The PDK used here is ASAP7 with modified .lib files: the timing, capacitance and power values were changed, while the .lef, .gds and wire RC files are unchanged. All results below are for the modified .lib, and differ from what the original PDK gives.

File: config.mk
export PLATFORM = asap7
export DESIGN_NAME = counter_sequencer
export DESIGN_NICKNAME = d
export VERILOG_FILES = /design/src/rtl/counter_sequencer.sv
export SDC_FILE = /design/constraint.sdc
export NUM_CORES = 1
export LEC_CHECK = 0
export BUFFER_PORTS_ARGS = -buffer_cell BUFx2_ASAP7_75t_R
export CAP_MARGIN = 25
export CORE_ASPECT_RATIO = 0.75
export CORE_UTILIZATION = 45
export CORNER = TC
export CTS_BUF_LIST = BUFx8_ASAP7_75t_R BUFx16f_ASAP7_75t_R
export DETAILED_ROUTE_END_ITERATION = 10
export GPL_ROUTABILITY_DRIVEN = 0
export PLACE_DENSITY_LB_ADDON = 0.08
export SLEW_MARGIN = 20
export SYNTH_ARGS = -nofsm -noshare
export SYNTH_HDL_FRONTEND = slang
export SYNTH_SLANG_ARGS = --single-unit
export TC_NLDM_LIB_FILES = /design/modified/asap7sc7p5t_AO_RVT_TT_nldm_211120.lib /design/modified/asap7sc7p5t_INVBUF_RVT_TT_nldm_220122.lib /design/modified/asap7sc7p5t_OA_RVT_TT_nldm_211120.lib /design/modified/asap7sc7p5t_SIMPLE_RVT_TT_nldm_211120.lib /design/modified/asap7sc7p5t_SEQ_RVT_TT_nldm_220123.lib
File: constraint.sdc
# times in ps, capacitances in fF
create_clock -name clk -period 283 [get_ports clk]
set_clock_uncertainty 15 [all_clocks]
set_input_delay 28.3 -clock clk [delete_from_list [all_inputs] [get_ports clk]]
set_output_delay 28.3 -clock clk [all_outputs]
set_load 0.5 [all_outputs]
File: src/rtl/counter_sequencer.sv
// ---------------------------------------------------------------------------
// counter_sequencer
//
// Purpose:
//   Sequences a WIDTH-bit up-counter through a valid/ready command port.
//   Commands clear the count, load a terminal (limit) value, start/resume
//   and stop (pause) counting. A programmable prescaler slows the counter
//   to one step every (prescale+1) clocks, and the counter either stops at
//   the limit (one-shot) or wraps back to zero (periodic). Each terminal
//   step produces a one-cycle tc_pulse.
//
// Ports:
//   clk        in   clock, all state changes on the rising edge
//   reset      in   asynchronous, active-high reset
//   cmd_valid  in   command present
//   cmd_ready  out  command can be accepted this cycle
//   cmd_op     in   00 CLEAR, 01 LOAD, 10 START, 11 STOP
//   cmd_data   in   limit value for LOAD
//   periodic   in   1 = auto-restart, 0 = one-shot (sampled on START)
//   prescale   in   step divider (sampled on START)
//   count      out  current counter value
//   tc_pulse   out  one-cycle pulse after a terminal step
//   busy       out  high while in RUN
//   done       out  high while in DONE
//   state      out  IDLE=00, RUN=01, PAUSE=10, DONE=11
// ---------------------------------------------------------------------------
module counter_sequencer #(
    parameter int WIDTH      = 4,
    parameter int PRESCALE_W = 4
) (
    input  logic                  clk,
    input  logic                  reset,
    input  logic                  cmd_valid,
    output logic                  cmd_ready,
    input  logic [1:0]            cmd_op,
    input  logic [WIDTH-1:0]      cmd_data,
    input  logic                  periodic,
    input  logic [PRESCALE_W-1:0] prescale,
    output logic [WIDTH-1:0]      count,
    output logic                  tc_pulse,
    output logic                  busy,
    output logic                  done,
    output logic [1:0]            state
);

    localparam logic [1:0] IDLE  = 2'b00;
    localparam logic [1:0] RUN   = 2'b01;
    localparam logic [1:0] PAUSE = 2'b10;
    localparam logic [1:0] DONE  = 2'b11;

    localparam logic [1:0] OP_CLEAR = 2'b00;
    localparam logic [1:0] OP_LOAD  = 2'b01;
    localparam logic [1:0] OP_START = 2'b10;
    localparam logic [1:0] OP_STOP  = 2'b11;

    logic [1:0]            state_q,      state_d;
    logic [WIDTH-1:0]      count_q,      count_d;
    logic [WIDTH-1:0]      limit_q,      limit_d;
    logic [PRESCALE_W-1:0] presc_q,      presc_d;
    logic [PRESCALE_W-1:0] prescale_q,   prescale_d;
    logic                  periodic_q,   periodic_d;
    logic                  tc_q,         tc_d;
    logic                  ready_q,      ready_d;

    logic accept;
    logic step;

    assign accept = cmd_valid && ready_q;

    // The prescaler wraps on reaching the latched divider; that wrap is the
    // moment the counter is allowed to move.
    assign step = (state_q == RUN) && (presc_q == prescale_q);

    // Next-state logic. An accepted command always takes priority: in a
    // command cycle the prescaler and counter do not advance at all, so a
    // coincident step is simply lost rather than merged with the command.
    always_comb begin
        state_d    = state_q;
        count_d    = count_q;
        limit_d    = limit_q;
        presc_d    = presc_q;
        prescale_d = prescale_q;
        periodic_d = periodic_q;
        tc_d       = 1'b0;
        ready_d    = !accept;

        if (accept) begin
            case (cmd_op)
                OP_CLEAR: begin
                    count_d = '0;
                    presc_d = '0;
                    if (state_q == DONE) begin
                        state_d = IDLE;
                    end
                end
                OP_LOAD: begin
                    limit_d = cmd_data;
                end
                OP_START: begin
                    // START while already running is ignored entirely,
                    // so mode and divider are not re-sampled mid-run.
                    if (state_q != RUN) begin
                        state_d    = RUN;
                        periodic_d = periodic;
                        prescale_d = prescale;
                        if (state_q == DONE) begin
                            count_d = '0;
                            presc_d = '0;
                        end
                    end
                end
                OP_STOP: begin
                    if (state_q == RUN) begin
                        state_d = PAUSE;
                    end
                end
                default: ;
            endcase
        end else if (state_q == RUN) begin
            if (step) begin
                presc_d = '0;
                // Only exact equality terminates; a limit lowered below
                // the current count lets the counter wrap round first.
                if (count_q == limit_q) begin
                    tc_d = 1'b1;
                    if (periodic_q) begin
                        count_d = '0;
                    end else begin
                        state_d = DONE;
                    end
                end else begin
                    count_d = count_q + WIDTH'(1);
                end
            end else begin
                presc_d = presc_q + PRESCALE_W'(1);
            end
        end
    end

    // State registers. Reset forces the power-up values immediately,
    // including killing a tc_pulse that is currently being driven.
    always_ff @(posedge clk or posedge reset) begin
        if (reset) begin
            state_q    <= IDLE;
            count_q    <= '0;
            limit_q    <= '1;
            presc_q    <= '0;
            prescale_q <= '0;
            periodic_q <= 1'b0;
            tc_q       <= 1'b0;
            ready_q    <= 1'b1;
        end else begin
            state_q    <= state_d;
            count_q    <= count_d;
            limit_q    <= limit_d;
            presc_q    <= presc_d;
            prescale_q <= prescale_d;
            periodic_q <= periodic_d;
            tc_q       <= tc_d;
            ready_q    <= ready_d;
        end
    end

    assign cmd_ready = ready_q;
    assign count     = count_q;
    assign tc_pulse  = tc_q;
    assign state     = state_q;
    assign busy      = (state_q == RUN);
    assign done      = (state_q == DONE);

endmodule

File: asap7_excerpts/config.mk
# Some lines of asap7/config.mk
# The design's config.mk overrides what is set with ?=.
export DONT_USE_CELLS          = *x1p*_ASAP7* *xp*_ASAP7*
export DONT_USE_CELLS          += SDF* ICG*
export IO_PLACER_H             ?= M4
export IO_PLACER_V             ?= M5
export PLACE_DENSITY ?= 0.60
export MIN_ROUTING_LAYER       ?= M2
export MIN_CLK_ROUTING_LAYER   ?= M4
export MAX_ROUTING_LAYER       ?= M7
File: asap7_excerpts/tech.lef
# Some lines of asap7/lef/asap7_tech_1x_201209.lef
LAYER M1
  TYPE ROUTING ;
  DIRECTION VERTICAL ;
  PITCH 0.036 ;
  WIDTH 0.018 ;
END M1
LAYER M2
  TYPE ROUTING ;
  DIRECTION HORIZONTAL ;
  WIDTH 0.018 ;
  PITCH 0.045 0.036 ;
END M2
LAYER M3
  TYPE ROUTING ;
  DIRECTION VERTICAL ;
  PITCH 0.036 ;
  WIDTH 0.018 ;
END M3
LAYER M4
  TYPE ROUTING ;
  DIRECTION HORIZONTAL ;
  PITCH 0.048 ;
  WIDTH 0.024 ;
END M4
LAYER M5
  TYPE ROUTING ;
  DIRECTION VERTICAL ;
  PITCH 0.048 ;
  WIDTH 0.024 ;
END M5
LAYER M6
  TYPE ROUTING ;
  DIRECTION HORIZONTAL ;
  PITCH 0.064 ;
  WIDTH 0.032 ;
END M6
LAYER M7
  TYPE ROUTING ;
  DIRECTION VERTICAL ;
  PITCH 0.064 ;
  WIDTH 0.032 ;
  TYPE ROUTING ;
  DIRECTION VERTICAL ;
END M7
# Some lines of asap7/lef/asap7sc7p5t_28_R_1x_220121a.lef
SITE asap7sc7p5t
  CLASS CORE ;
  SIZE 0.054 BY 0.270 ;
END asap7sc7p5t
File: asap7_excerpts/setRC.tcl
# Some lines of asap7/setRC.tcl
# Resistance in kohm and capacitance in fF, per um of wire. Final timing uses extracted values instead.
set_layer_rc -layer M2 -resistance 4.62311E-02 -capacitance 1.84542E-01
set_layer_rc -layer M3 -resistance 3.63251E-02 -capacitance 1.53955E-01
set_layer_rc -layer M4 -resistance 2.03083E-02 -capacitance 1.89434E-01
set_layer_rc -layer M5 -resistance 1.93005E-02 -capacitance 1.71593E-01
set_layer_rc -layer M6 -resistance 1.18619E-02 -capacitance 1.76146E-01
set_layer_rc -layer M7 -resistance 1.25311E-02 -capacitance 1.47030E-01
set_wire_rc -signal -resistance 3.23151E-02 -capacitance 1.73323E-01
set_wire_rc -clock -resistance 5.13971E-02 -capacitance 1.44549E-01
File: asap7_excerpts/modified/cells.lib
/* Modified .lib (not the original ASAP7 values) */
/* Excerpt of the modified library that the flow read. Cells: for some kinds of gate, the type with
   the most instances after synthesis of run 1. It also covers part of the worst setup path after
   layout of run 1. Some of that path's arcs have their delay table, with only the index points near
   the path's slews and loads. Of an arc's conditions, only those that set its delay on the path are
   kept. The other tables are samples, cut to their first index points. All files have the units and
   conditions of the first. Everything else is left out. */
/* /design/modified/asap7sc7p5t_AO_RVT_TT_nldm_211120.lib (modified) */
library (asap7sc7p5t_AO_RVT_TT_nldm_211120) {
  delay_model : table_lookup;
  capacitive_load_unit (1,ff);
  leakage_power_unit : "1pW";
  time_unit : "1ps";
  voltage_unit : "1V";
  nom_voltage : 0.7;
  lu_table_template (delay_template_7x7_x1) {
    variable_1 : input_net_transition;
    variable_2 : total_output_net_capacitance;
  }
  cell (AO21x1_ASAP7_75t_R) {
    area : 0.08748;
    leakage_power () {
      value : 70.3731;
    }
    pin (Y) {
      direction : output;
      function : "(A1 * A2) + (B)";
    }
    pin (A1) {
      direction : input;
      capacitance : 0.561585;
      rise_capacitance : 0.561585;
      fall_capacitance : 0.552954;
    }
    pin (A2) {
      direction : input;
      capacitance : 0.57572;
      rise_capacitance : 0.57572;
      fall_capacitance : 0.575306;
    }
    pin (B) {
      direction : input;
      capacitance : 0.576444;
      rise_capacitance : 0.570155;
      fall_capacitance : 0.576444;
    }
  }
  cell (AO21x2_ASAP7_75t_R) {
    area : 0.10206;
    pin (Y) {
      direction : output;
      function : "(A1 * A2) + (B)";
      timing () {
        related_pin : "A1";
        timing_sense : positive_unate;
        timing_type : combinational;
        cell_rise (delay_template_7x7_x1) {
          index_1 ("5, 10, 20");
          index_2 ("2.88, 5.76, 11.52, 23.04");
          values ( \
            "13.6481, 17.2699, 23.9709, 37.0495", \
            "14.2976, 17.9198, 24.6214, 37.7054", \
            "15.557, 19.1753, 25.8663, 38.9471" \
          );
        }
      }
      timing () {
        related_pin : "B";
        timing_sense : positive_unate;
        timing_type : combinational;
        when : "(!A1 * A2)";
        cell_rise (delay_template_7x7_x1) {
          index_1 ("5, 10, 20, 40");
          index_2 ("1.44, 2.88");
          values ( \
            "8.9107, 10.7795", \
            "9.94502, 11.8228", \
            "11.7948, 13.6576", \
            "14.6901, 16.537" \
          );
        }
      }
    }
    pin (A1) {
      direction : input;
      capacitance : 0.561902;
      rise_capacitance : 0.561902;
      fall_capacitance : 0.554254;
    }
    pin (A2) {
      direction : input;
      capacitance : 0.577518;
      rise_capacitance : 0.577518;
      fall_capacitance : 0.577112;
    }
    pin (B) {
      direction : input;
      capacitance : 0.57817;
      rise_capacitance : 0.570858;
      fall_capacitance : 0.57817;
    }
  }
}
/* /design/modified/asap7sc7p5t_INVBUF_RVT_TT_nldm_220122.lib (modified) */
library (asap7sc7p5t_INVBUF_RVT_TT_nldm_211120) {
  lu_table_template (delay_template_7x7_x1) {
    variable_1 : input_net_transition;
    variable_2 : total_output_net_capacitance;
  }
  cell (BUFx6f_ASAP7_75t_R) {
    area : 0.1458;
    leakage_power () {
      value : 212.821;
    }
    pin (Y) {
      direction : output;
      function : "A";
      timing () {
        related_pin : "A";
        timing_sense : positive_unate;
        timing_type : combinational;
        cell_rise (delay_template_7x7_x1) {
          index_1 ("5, 10, 20");
          index_2 ("2.88, 5.76, 11.52");
          values ( \
            "11.1636, 13.0039, 16.2358", \
            "12.4791, 14.3157, 17.5522", \
            "14.9914, 16.8205, 20.0436" \
          );
        }
      }
    }
    pin (A) {
      direction : input;
      capacitance : 1.17881;
      rise_capacitance : 1.17766;
      fall_capacitance : 1.17881;
    }
  }
  cell (INVx1_ASAP7_75t_R) {
    area : 0.04374;
    leakage_power () {
      value : 36.8343;
    }
    pin (Y) {
      direction : output;
      function : "!A";
      timing () {
        related_pin : "A";
        timing_sense : negative_unate;
        timing_type : combinational;
        cell_rise (delay_template_7x7_x1) {
          index_1 ("5, 10, 20");
          index_2 ("0.72, 1.44");
          values ( \
            "4.00615, 5.70792", \
            "5.04563, 6.73722", \
            "6.72406, 8.85579" \
          );
        }
      }
    }
    pin (A) {
      direction : input;
      capacitance : 0.607529;
      rise_capacitance : 0.607529;
      fall_capacitance : 0.607254;
    }
  }
}
/* /design/modified/asap7sc7p5t_OA_RVT_TT_nldm_211120.lib (modified) */
library (asap7sc7p5t_OA_RVT_TT_nldm_211120) {
  lu_table_template (delay_template_7x7_x1) {
    variable_1 : input_net_transition;
    variable_2 : total_output_net_capacitance;
  }
  power_lut_template (power_template_7x7_x1) {
    variable_1 : input_transition_time;
    variable_2 : total_output_net_capacitance;
  }
  cell (OA21x2_ASAP7_75t_R) {
    area : 0.10206;
    leakage_power () {
      value : 167.153;
    }
    pin (Y) {
      direction : output;
      function : "(A1 * B) + (A2 * B)";
      timing () {
        related_pin : "A1";
        timing_sense : positive_unate;
        timing_type : combinational;
        cell_rise (delay_template_7x7_x1) {
          index_1 ("5, 10, 20");
          index_2 ("1.44, 2.88, 5.76");
          values ( \
            "10.9381, 12.8506, 16.17", \
            "11.7268, 13.638, 16.9532", \
            "13.4435, 15.3256, 18.6467" \
          );
        }
      }
      internal_power () {
        related_pin : "B";
        when : "(!A1 * A2)";
        rise_power (power_template_7x7_x1) {
          index_1 ("5, 10, 20");
          index_2 ("1.44, 2.88, 5.76");
          values ( \
            "0.216256, 0.226707, 0.23731", \
            "0.211646, 0.221781, 0.232655", \
            "0.206436, 0.211128, 0.222938" \
          );
        }
      }
    }
    pin (A1) {
      direction : input;
      capacitance : 0.665621;
      rise_capacitance : 0.656574;
      fall_capacitance : 0.665621;
    }
    pin (A2) {
      direction : input;
      capacitance : 0.701869;
      rise_capacitance : 0.700709;
      fall_capacitance : 0.701869;
    }
    pin (B) {
      direction : input;
      capacitance : 0.687185;
      rise_capacitance : 0.687185;
      fall_capacitance : 0.678133;
    }
  }
}
/* /design/modified/asap7sc7p5t_SIMPLE_RVT_TT_nldm_211120.lib (modified) */
library (asap7sc7p5t_SIMPLE_RVT_TT_nldm_211120) {
  lu_table_template (delay_template_7x7_x1) {
    variable_1 : input_net_transition;
    variable_2 : total_output_net_capacitance;
  }
  power_lut_template (power_template_7x7_x1) {
    variable_1 : input_transition_time;
    variable_2 : total_output_net_capacitance;
  }
  cell (AND3x2_ASAP7_75t_R) {
    area : 0.10206;
    pin (Y) {
      direction : output;
      function : "(A * B * C)";
      timing () {
        related_pin : "A";
        timing_sense : positive_unate;
        timing_type : combinational;
        cell_rise (delay_template_7x7_x1) {
          index_1 ("10, 20");
          index_2 ("1.44, 2.88");
          values ( \
            "26.5292, 30.6088", \
            "29.2066, 33.1639" \
          );
        }
      }
    }
    pin (A) {
      direction : input;
      capacitance : 0.495985;
      rise_capacitance : 0.494899;
      fall_capacitance : 0.495985;
    }
    pin (B) {
      direction : input;
      capacitance : 0.462676;
      rise_capacitance : 0.462676;
      fall_capacitance : 0.45307;
    }
    pin (C) {
      direction : input;
      capacitance : 0.490656;
      rise_capacitance : 0.490656;
      fall_capacitance : 0.480367;
    }
  }
  cell (AND4x1_ASAP7_75t_R) {
    area : 0.10206;
    leakage_power () {
      value : 55.2767;
    }
    pin (Y) {
      direction : output;
      function : "(A * B * C * D)";
      timing () {
        related_pin : "C";
        timing_sense : positive_unate;
        timing_type : combinational;
        cell_rise (delay_template_7x7_x1) {
          index_1 ("10, 20, 40");
          index_2 ("0.72, 1.44");
          values ( \
            "28.3401, 32.2402", \
            "30.0545, 33.9523", \
            "33.1961, 37.1305" \
          );
        }
      }
    }
    pin (A) {
      direction : input;
      capacitance : 0.499481;
      rise_capacitance : 0.498509;
      fall_capacitance : 0.499481;
    }
    pin (B) {
      direction : input;
      capacitance : 0.464118;
      rise_capacitance : 0.464118;
      fall_capacitance : 0.454582;
    }
    pin (C) {
      direction : input;
      capacitance : 0.461415;
      rise_capacitance : 0.461415;
      fall_capacitance : 0.450316;
    }
    pin (D) {
      direction : input;
      capacitance : 0.476934;
      rise_capacitance : 0.476934;
      fall_capacitance : 0.466034;
    }
  }
  cell (NAND2x1_ASAP7_75t_R) {
    area : 0.08748;
    leakage_power () {
      value : 63.8648;
    }
    pin (Y) {
      direction : output;
      function : "(!A) + (!B)";
      timing () {
        related_pin : "A";
        timing_sense : negative_unate;
        timing_type : combinational;
        cell_rise (delay_template_7x7_x1) {
          index_1 ("5, 10");
          index_2 ("0.72, 1.44");
          values ( \
            "6.12249, 7.87137", \
            "7.13457, 8.94086" \
          );
        }
      }
      internal_power () {
        related_pin : "B";
        rise_power (power_template_7x7_x1) {
          index_1 ("5, 10");
          index_2 ("0.72, 1.44, 2.88");
          values ( \
            "0.209407, 0.217737, 0.224483", \
            "0.201168, 0.207695, 0.215244" \
          );
        }
      }
    }
    pin (A) {
      direction : input;
      capacitance : 0.792146;
      rise_capacitance : 0.792146;
      fall_capacitance : 0.763177;
    }
    pin (B) {
      direction : input;
      capacitance : 0.792265;
      rise_capacitance : 0.791074;
      fall_capacitance : 0.792265;
    }
  }
  cell (NOR2x1_ASAP7_75t_R) {
    area : 0.08748;
    leakage_power () {
      value : 43.4933;
    }
    pin (Y) {
      direction : output;
      function : "(!A * !B)";
      timing () {
        related_pin : "A";
        timing_sense : negative_unate;
        timing_type : combinational;
        cell_rise (delay_template_7x7_x1) {
          index_1 ("5, 10");
          index_2 ("0.72, 1.44, 2.88");
          values ( \
            "5.60268, 7.29635, 10.6329", \
            "6.51035, 8.2174, 11.5713" \
          );
        }
      }
    }
    pin (A) {
      direction : input;
      capacitance : 0.961306;
      rise_capacitance : 0.925193;
      fall_capacitance : 0.961306;
    }
    pin (B) {
      direction : input;
      capacitance : 0.976493;
      rise_capacitance : 0.976493;
      fall_capacitance : 0.974122;
    }
  }
  cell (OR3x1_ASAP7_75t_R) {
    area : 0.08748;
    leakage_power () {
      value : 96.8108;
    }
    pin (Y) {
      direction : output;
      function : "(A) + (B) + (C)";
      timing () {
        related_pin : "A";
        timing_sense : positive_unate;
        timing_type : combinational;
        cell_rise (delay_template_7x7_x1) {
          index_1 ("5, 10");
          index_2 ("0.72, 1.44");
          values ( \
            "6.91844, 8.5098", \
            "7.78981, 9.37815" \
          );
        }
      }
    }
    pin (A) {
      direction : input;
      capacitance : 0.632915;
      rise_capacitance : 0.632915;
      fall_capacitance : 0.630671;
    }
    pin (B) {
      direction : input;
      capacitance : 0.591776;
      rise_capacitance : 0.579665;
      fall_capacitance : 0.591776;
    }
    pin (C) {
      direction : input;
      capacitance : 0.592082;
      rise_capacitance : 0.578841;
      fall_capacitance : 0.592082;
    }
  }
  cell (TIEHIx1_ASAP7_75t_R) {
    area : 0.04374;
    leakage_power () {
      value : 0.727771;
    }
    pin (H) {
      direction : output;
      function : "1";
    }
  }
  cell (XNOR2x1_ASAP7_75t_R) {
    area : 0.17496;
    leakage_power () {
      value : 241.642;
    }
    pin (Y) {
      direction : output;
      function : "(A * B) + (!A * !B)";
      timing () {
        related_pin : "A";
        timing_sense : positive_unate;
        timing_type : combinational;
        when : "B";
        cell_rise (delay_template_7x7_x1) {
          index_1 ("20, 40");
          index_2 ("0.72, 1.44");
          values ( \
            "13.2022, 14.3468", \
            "16.0877, 17.321" \
          );
        }
      }
    }
    pin (A) {
      direction : input;
      capacitance : 1.79308;
      rise_capacitance : 1.7539;
      fall_capacitance : 1.79308;
    }
    pin (B) {
      direction : input;
      capacitance : 1.78929;
      rise_capacitance : 1.77642;
      fall_capacitance : 1.78929;
    }
  }
}
/* /design/modified/asap7sc7p5t_SEQ_RVT_TT_nldm_220123.lib (modified) */
library (asap7sc7p5t_SEQ_RVT_TT_nldm_220123) {
  lu_table_template (delay_template_7x7) {
    variable_1 : input_net_transition;
    variable_2 : total_output_net_capacitance;
  }
  power_lut_template (passive_power_template_7x1) {
    variable_1 : input_transition_time;
  }
  cell (DFFASRHQNx1_ASAP7_75t_R) {
    area : 0.37908;
    leakage_power () {
      value : 167.362;
    }
    pin (QN) {
      direction : output;
      function : "IQN";
      timing () {
        related_pin : "CLK";
        timing_sense : non_unate;
        timing_type : rising_edge;
        cell_rise (delay_template_7x7) {
          index_1 ("5, 10, 20, 40");
          index_2 ("2.88, 5.76, 11.52");
          values ( \
            "35.1009, 42.7187, 55.829", \
            "36.0344, 43.6527, 56.7632", \
            "37.8507, 45.4664, 58.5878", \
            "40.8607, 48.4786, 61.587" \
          );
        }
      }
    }
    pin (CLK) {
      direction : input;
      capacitance : 0.55085;
      rise_capacitance : 0.55085;
      fall_capacitance : 0.548704;
      internal_power () {
        when : "(!D * !RESETN * !SETN * !QN)";
        rise_power (passive_power_template_7x1) {
          index_1 ("5, 10");
          values ( \
            "0.37649, 0.372392" \
          );
        }
      }
    }
    pin (D) {
      direction : input;
      capacitance : 0.668398;
      rise_capacitance : 0.668398;
      fall_capacitance : 0.664918;
    }
    pin (RESETN) {
      direction : input;
      capacitance : 0.88035;
      rise_capacitance : 0.88035;
      fall_capacitance : 0.877416;
    }
    pin (SETN) {
      direction : input;
      capacitance : 1.28455;
      rise_capacitance : 1.28192;
      fall_capacitance : 1.28455;
    }
    ff (IQN,IQNN) {
      clear : "!SETN";
      clocked_on : "CLK";
      next_state : "!D";
      preset : "!RESETN";
    }
  }
}
# results with the modified .lib
======== The excerpt's cells in the synthesized netlist of run 1 ========
cells by type
  cell type         count  total area (µm²)
  DFFASRHQNx1       21     7.961
  INVx1             17     0.744
  OA21x2            15     1.531
  NAND2x1           10     0.875
  AO21x1            9      0.787
  AND4x1            7      0.714
  AO21x2            6      0.612
  XNOR2x1           4      0.700
  OR3x1             4      0.350
  NOR2x1            3      0.262
  AND3x2            2      0.204
  BUFx6f            1      0.146
  TIEHIx1           1      0.044
  other types (20)  29     3.368
  all cells         129    18.298

======== Cell delays on the worst setup path of the routed design of run 1 ========
With extracted wires. A load is pins plus wire; the timer also models wire resistance, so a delay can differ from the table's value at that load.
launch
  path type ............................... flip-flop to flip-flop
  clock arrival at the launching flip-flop .. 33.8 ps
arc by arc
  cell type    arc      edge in and out  input wire delay (ps)  input slew (ps)  load capacitance (fF)  cell delay (ps)
  DFFASRHQNx1  CLK->QN  rise->rise       0.0                    12.6             5.77                   43.6
  XNOR2x1      A->Y     rise->rise       1.1                    35.6             0.57                   15.2
  AND3x2       A->Y     rise->rise       0.0                    10.5             2.73                   30.2
  AO21x2       A1->Y    rise->rise       0.3                    19.1             6.25                   19.2
  AND4x1       C->Y     rise->rise       0.8                    19.5             0.91                   30.9
  AO21x2       B->Y     rise->rise       0.1                    15.7             0.89                   10.3
at the end point
  arrival time ............................ 185.6 ps
  required time ........................... 293.8 ps
  slack ................................... 108.2 ps

# results with the modified .lib
==> results of run 1 <==
-- stage by stage --
step	instances	cell area, sq um	hold slack (ps)
after detailed placement	208	21.6	22.0
after global routing	221	22.8	6.74
final	221	22.8	6.04
after global placement	208	21.6	22.0
after floorplan	149	19.2	18.6
after CTS	221	22.8	5.97
-- state kept, by name, indices dropped and copies added (netlist names) --
register    count
cmd_ready       1
count           4
limit_q         4
periodic_q      1
presc_q         4
prescale_q      4
state           2
tc_pulse        1
-- repair_timing --
item / in CTS / in global routing
endpoints found under the hold margin: 9 / 0
hold buffers: 9 / 0
endpoints found under the setup margin: 0 / 0
-- cell families (layout without fill, tap and decap cells) --
family / count (synthesis) / in the layout / share of synthesized area [%]
simple gates: 37 / 37 / 19.5
buf+inv: 23 / 55 / 7.09
xor+xnor: 9 / 9 / 8.21
flops: 21 / 21 / 43.5
compound gates: 38 / 38 / 21.4
other cells: 1 / 21 / 0.239
-- final timing paths --
path	endpoint	from	slack, ps
worst min-delay path	state[1]	cmd_op[0]	6
worst max register to register	count[1]	presc_q[0]	108
min in group asynchronous	count[3]	reset	19
max in group asynchronous	limit_q[1]	reset	195
worst min register to register	periodic_q	periodic_q	22
worst max-delay path	count[1]	presc_q[0]	108
-- final cells by class --
| type | instances | area share [%] |
|---|---|---|
| clock buffer | 3 | 2.30 |
| clock inverter | 1 | 0.192 |
| inverter | 19 | 3.83 |
| multi-input combinational | 84 | 39.4 |
| sequential | 21 | 34.9 |
| tap | 40 | 5.11 |
| tie | 21 | 4.03 |
| timing repair buffer | 32 | 10.2 |
-- cells in the final DEF (no fill, tap or decap), drive strengths merged --
master,count
NAND3,1
INV,20
AOI21,2
TIEHI,21
OA21,15
DFFASRHQN,21
OAI22,2
NAND2,10
OR2,3
XOR2,1
NOR2,3
BUF,35
AO21,15
XNOR2,8
OR3,4
AND4,8
AND2,3
AND3,4
OAI21,1
OR4,1
AO32,1
OA211,2
-- where the power goes --
group	total [mW]	internal, mW	switching, mW	leakage, nW
Sequential	0.228	0.182	0.0460	2.18
Clock	0.0731	0.0421	0.0310	0.391
Combinational	0.214	0.132	0.0816	7.93
Total	0.515	0.356	0.159	10.5
-- worst max-delay path, cell delays in order, from the launching register on --
cell	delay, ps
DFFASRHQNx1	44
XNOR2x1	15
AND3x2	30
AO21x2	19
AND4x1	31
AO21x2	10
-- routing by layer --
metal / vias up / track usage (%) / share of wire (%) / routed length [um]
M2: 699 / 14.7 / 43 / 143
M7: - / 0 / 0 / 0
M6: 0 / 0 / 0 / 0
M1: 511 / - / - / -
M5: 0 / 1.40 / 2.4 / 8
M4: 12 / 2.96 / 8.4 / 28
M3: 69 / 11.4 / 45 / 151
==> impl_metrics.csv, run 1 <==
group,metric,value,unit
setup_path,critPathKind,"reg -> reg",
final_layout,final_util,58.0,%
synthesis,ys_seq_area_share,43.5,%
die,initial_utilization,46.5,%
global_route,grt_pass1_wl,555,um
clocking,clkLatencyLatePin,34,ps
detailed_routing,first_iter_violations,8,
synthesis,synth_top_area_share,43.5,%
setup_path,crit_required,294,ps
setup_path,arrival,186,ps
final_layout,multiInputGateArea,9.00,sq um
die,die_w,9.36,um
run,maxCapViolations,0,
timing,worstMarginPinSlew,132,ps
global_route,overflow,0,
final_layout,nets,196,
synthesis,netlist_area,18.3,sq um
detailed_routing,ant_nets,0,
timing,fin_ws,108,ps
synthesis,synth_top_flop_cell,"DFFASRHQNx1",
timing,finalHoldViolations,0,
clocking,cts_setup_buffers,0,
die,ios,24,
setup_path,reg2reg_depth,5,
detailed_routing,wl_per_cell,1.51,um
timing,relSlewSlack,58.6,%
placed_design,io_buffers,23,
clocking,cts_max_path_buffers,2,
synthesis,yosys_register_bits,21,
final_layout,register_area,7.96,sq um
synthesis,yosys-top-cells-count,"DFFASRHQNx1 (21), INVx1 (17), OA21x2 (15)",
synthesis,ys_types,33,
timing,setup_tns,0,ps
clocking,cts.sinks,21,
timing,slew_violations,0,
clocking,ctsResizeCount,0,
placed_design,post-place-ws,110,ps
die,die-area,70.4,sq um
synthesis,synth.most_common_cell,"DFFASRHQNx1",
synthesis,syn_inst,129,
die,die_height,7.52,um
placed_design,hpwl,259,um
global_route,grt_pass1_vias,1262,
setup_path,cp-end-kind,"flip-flop",
clocking,tritoncts,"done",
power,ir_drop,0.00541,V
detailed_routing,vias,1291,
final_layout,syn_to_final_growth,24.7,%
timing,period_minus_slack,175,ps
detailed_routing,viasPerCell,5.84,
detailed_routing,drt-total-wl,333,um
run_status,status,"finished clean",
hold_path,hold_path_class,"in -> reg",
clocking,cts_buffers,3,
die,rows,20,
synthesis,synthArstFlopShare,100,%
synthesis,yosys-top-cells-area,"DFFASRHQNx1 (44%), OA21x2 (8.4%), NAND2x1 (4.8%)",
timing,grt_setup_unrepaired,"false",
clocking,root_buffer,"BUFx8",
power,p_per_area,22600,nW/um^2
synthesis,syn_avg_cell_area,0.142,sq um
detailed_routing,firstDrtPassIters,5,
global_route,grt_max_degree,22,
timing,setup_viol,0,
synthesis,synth_top_cell_by_area,"DFFASRHQNx1",
final_layout,layout-drive-gt1-share,40.9,%
power,report.power.total,515,uW
detailed_routing,drc,0,
final_layout,fill_cells,239,
final_layout,diodes,0,
clocking,h-tree-depth,1,
hold_path,min_path_cells,4,
setup_path,start_kind,"flip-flop",
clocking,path_clk_slew,13,ps
global_route,track_usage,6.17,%
die,coreArea,39.4,sq um
synthesis,ys.warnings.count,1,
timing,max_freq,5720,MHz
timing,period_share,61.8,%
setup_path,crit_fanout,7,
power,leakage,10.5,nW
No activity file was read; power rests on OpenSTA's default activity.
==> run 2: changes to the inputs <==
--- a/config.mk
+++ b/config.mk
@@ -5,6 +5,7 @@
 export SDC_FILE = /design/constraint.sdc
 export NUM_CORES = 1
 export LEC_CHECK = 0
+export ABC_AREA = 1
 export BUFFER_PORTS_ARGS = -buffer_cell BUFx2_ASAP7_75t_R
 export CAP_MARGIN = 25
 export CORE_ASPECT_RATIO = 0.75
==> constraint.sdc (replaced) <==
# times in ps, capacitances in fF
create_clock -name clk -period 160 [get_ports clk]
set_clock_uncertainty 15 [all_clocks]
set_input_delay 16 -clock clk [delete_from_list [all_inputs] [get_ports clk]]
set_output_delay 16 -clock clk [all_outputs]
set_load 0.5 [all_outputs]
# results with the modified .lib
==> impl_metrics.csv, run 2 <==
group,metric,value,unit
run_status,status,"finished clean",
synthesis,syn_avg_cell_area,0.139,sq um
die,die_w,10.4,um
final_layout,layout-drive-gt1-share,40.3,%
setup_path,crit_fanout,14,
synthesis,yosys_register_bits,21,
detailed_routing,route.m3.wl,196,um
synthesis,yosys-top-cells-count,"NAND2x1 (28), DFFASRHQNx1 (21), NOR2x1 (19)",
clocking,h-tree-depth,1,
placed_design,placed_area,27.4,sq um
detailed_routing,wl_m2,177,um
setup_path,reg2reg_depth,7,
detailed_routing,top_layer_used,"M5",
clocking,clkLatencyLatePin,36,ps
timing,setup_viol,0,
die,initial_utilization,46.0,%
detailed_routing,route.m4.wl,22,um
final_layout,final_cell_mix,"BUFx2 (47), NAND2x1 (28), DFFASRHQNx1 (21), TIEHIx1 (21), NOR2x1 (19)",
setup_path,crit_start,"cmd_ready",
timing,fin_ws,10.3,ps
timing,period_minus_slack,150,ps
final_layout,diodes,0,
placed_design,io_buffers,23,
setup_path,regToRegStartpoint,"cmd_ready",
timing,grt_setup_unrepaired,"false",
setup_path,start_kind,"flip-flop",
setup_path,cp-end-kind,"flip-flop",
global_route,grt_pass1_wl,705,um
global_route,grt_pass1_vias,1608,
timing,period_share,93.6,%
detailed_routing,firstDrtPassIters,3,
power,leakage,14.3,nW
clocking,path_clk_slew,15,ps
hold_path,hold_path_class,"in -> reg",
timing,finalHoldViolations,0,
timing,timing.hold.ws,5.52,ps
synthesis,netlist_area,23.8,sq um
final_layout,syn_to_final_growth,25.0,%
setup_path,cp-endpoint,"presc_q[3]",
placed_design,hpwl,319,um
final_layout,fin_cells,289,
clocking,ctsResizeCount,0,
clocking,cts_max_path_buffers,2,
synthesis,synthArstFlopShare,100,%
synthesis,ys.warnings.count,1,
final_layout,register_area,7.96,sq um
final_layout,nets,258,
synthesis,synth_top_area_share,33.5,%
die,die-area,86.2,sq um
synthesis,synth_top_cell_by_area,"DFFASRHQNx1",
detailed_routing,ant_nets,0,
detailed_routing,viasPerCell,5.46,
setup_path,worstReg2RegEnd,"presc_q[3]",
clocking,root_buffer,"BUFx8",
synthesis,syn_inst,171,
placed_design,post-place-ws,12.9,ps
timing,setup_tns,0,ps
run,maxCapViolations,0,
die,rows,23,
setup_path,r2r_slack,10,ps
setup_path,arrival,160,ps
final_layout,fill_cells,279,
die,ios,24,
die,die_height,8.29,um
setup_path,critPathKind,"reg -> reg",
timing,relSlewSlack,78.0,%
detailed_routing,vias,1579,
global_route,track_usage,6.28,%
synthesis,synth_top_flop_cell,"DFFASRHQNx1",
timing,worstMarginPinSlew,70.4,ps
clocking,cts.sinks,21,
setup_path,crit_required,170,ps
synthesis,synth.most_common_cell,"NAND2x1",
detailed_routing,drt-total-wl,404,um
detailed_routing,drc,0,
placed_design,dp_cells,261,
final_layout,multiInputGateArea,13.8,sq um
final_layout,final_common_cell,"BUFx2",
final_layout,final_area,29.7,sq um
die,coreArea,51.6,sq um
global_route,grt_max_degree,22,
clocking,tritoncts,"done",
synthesis,ys_seq_area_share,33.5,%
detailed_routing,wl_per_cell,1.40,um
detailed_routing,first_iter_violations,15,
global_route,overflow,0,
power,p_per_area,30900,nW/um^2
timing,slew_violations,0,
synthesis,ys_types,22,
power,ir_drop,0.0140,V
timing,max_freq,6680,MHz
clocking,cts_buffers,3,
synthesis,yosys-top-cells-area,"DFFASRHQNx1 (33%), NAND2x1 (10%), XOR2x2 (8.1%)",
==> run 2: cell count changes after synthesis, moves of 7 or more <==
cell / previous run / this run
NAND3x1: 1 / 10
NAND2x1: 10 / 28
AND4x1: 7 / 0
OAI21x1: 1 / 15
NAND2x2: 0 / 8
XOR2x2: 1 / 12
NOR2x1: 3 / 19
==> run 2: metrics by stage <==
stage	power (mW)	utilization, %
2_1_floorplan	0.726	-
3_3_place_gp	0.773	53.0
3_5_place_dp	0.780	53.0
4_1_cts	0.925	57.5
5_1_grt	0.950	57.5
6_report	0.918	57.5
==> run 2: timing repair <==
item                                   4_1_cts  5_1_grt
setup buffers                                0        0
endpoints found under the hold margin       27        0
hold buffers                                24        0
==> run 2: area by class of cell <==
cell class	instances	area share, %
multi-input combinational	121	46.4
sequential	21	26.8
clock inverter	1	0.245
clock buffer	3	1.77
tap	46	4.51
tie	21	3.09
timing repair buffer	53	13.3
inverter	23	3.93
==> run 2: kinds of logic (layout without fill, tap and decap cells) <==
family                 after synthesis  after routing  synth area share, %
other                                1             21                0.184
buffers and inverters               28             80                 8.34
AND/OR/NAND/NOR                     74             74                 33.0
flip-flops                          21             21                 33.5
XOR/XNOR                            16             16                 10.8
AO/OA/AOI/OAI                       31             31                 14.2
==> run 2: critical path, stage by stage, from the launching register on <==
cell and delay [ps]:
DFFASRHQNx1 41, INVx4 6, NAND2x2 13, AO21x1 17, OAI21x1 13, BUFx3 21
OAI21x1 7, OAI21x1 4
==> run 2: worst min path at each step <==
stage                           start       endpoint  slack [ps]  cells past startpoint
after CTS                 cmd_data[3]     limit_q[3]           6                      4
after global routing      cmd_data[3]     limit_q[3]           5                      4
after floorplan           cmd_data[0]     limit_q[0]           6                      1
after detailed placement  prescale[3]  prescale_q[3]          18                      2
final                     cmd_data[1]     limit_q[1]           6                      4
after global placement    cmd_data[3]     limit_q[3]          18                      2
==> run 2: metal layers <==
layer | track usage, % | vias up
M4 | 2.32 | 11
M3 | 12.7 | 45
M2 | 14.1 | 865
M6 | 0 | 0
M1 | - | 658
M7 | 0 | -
M5 | 1.32 | 0
==> run 2: report_power, final <==
group / switching, mW / total (mW) / leakage, nW / internal (mW)
clock: 0.0585 / 0.134 / 0.428 / 0.0760
combinational: 0.206 / 0.439 / 11.8 / 0.233
sequential: 0.0632 / 0.345 / 2.09 / 0.282
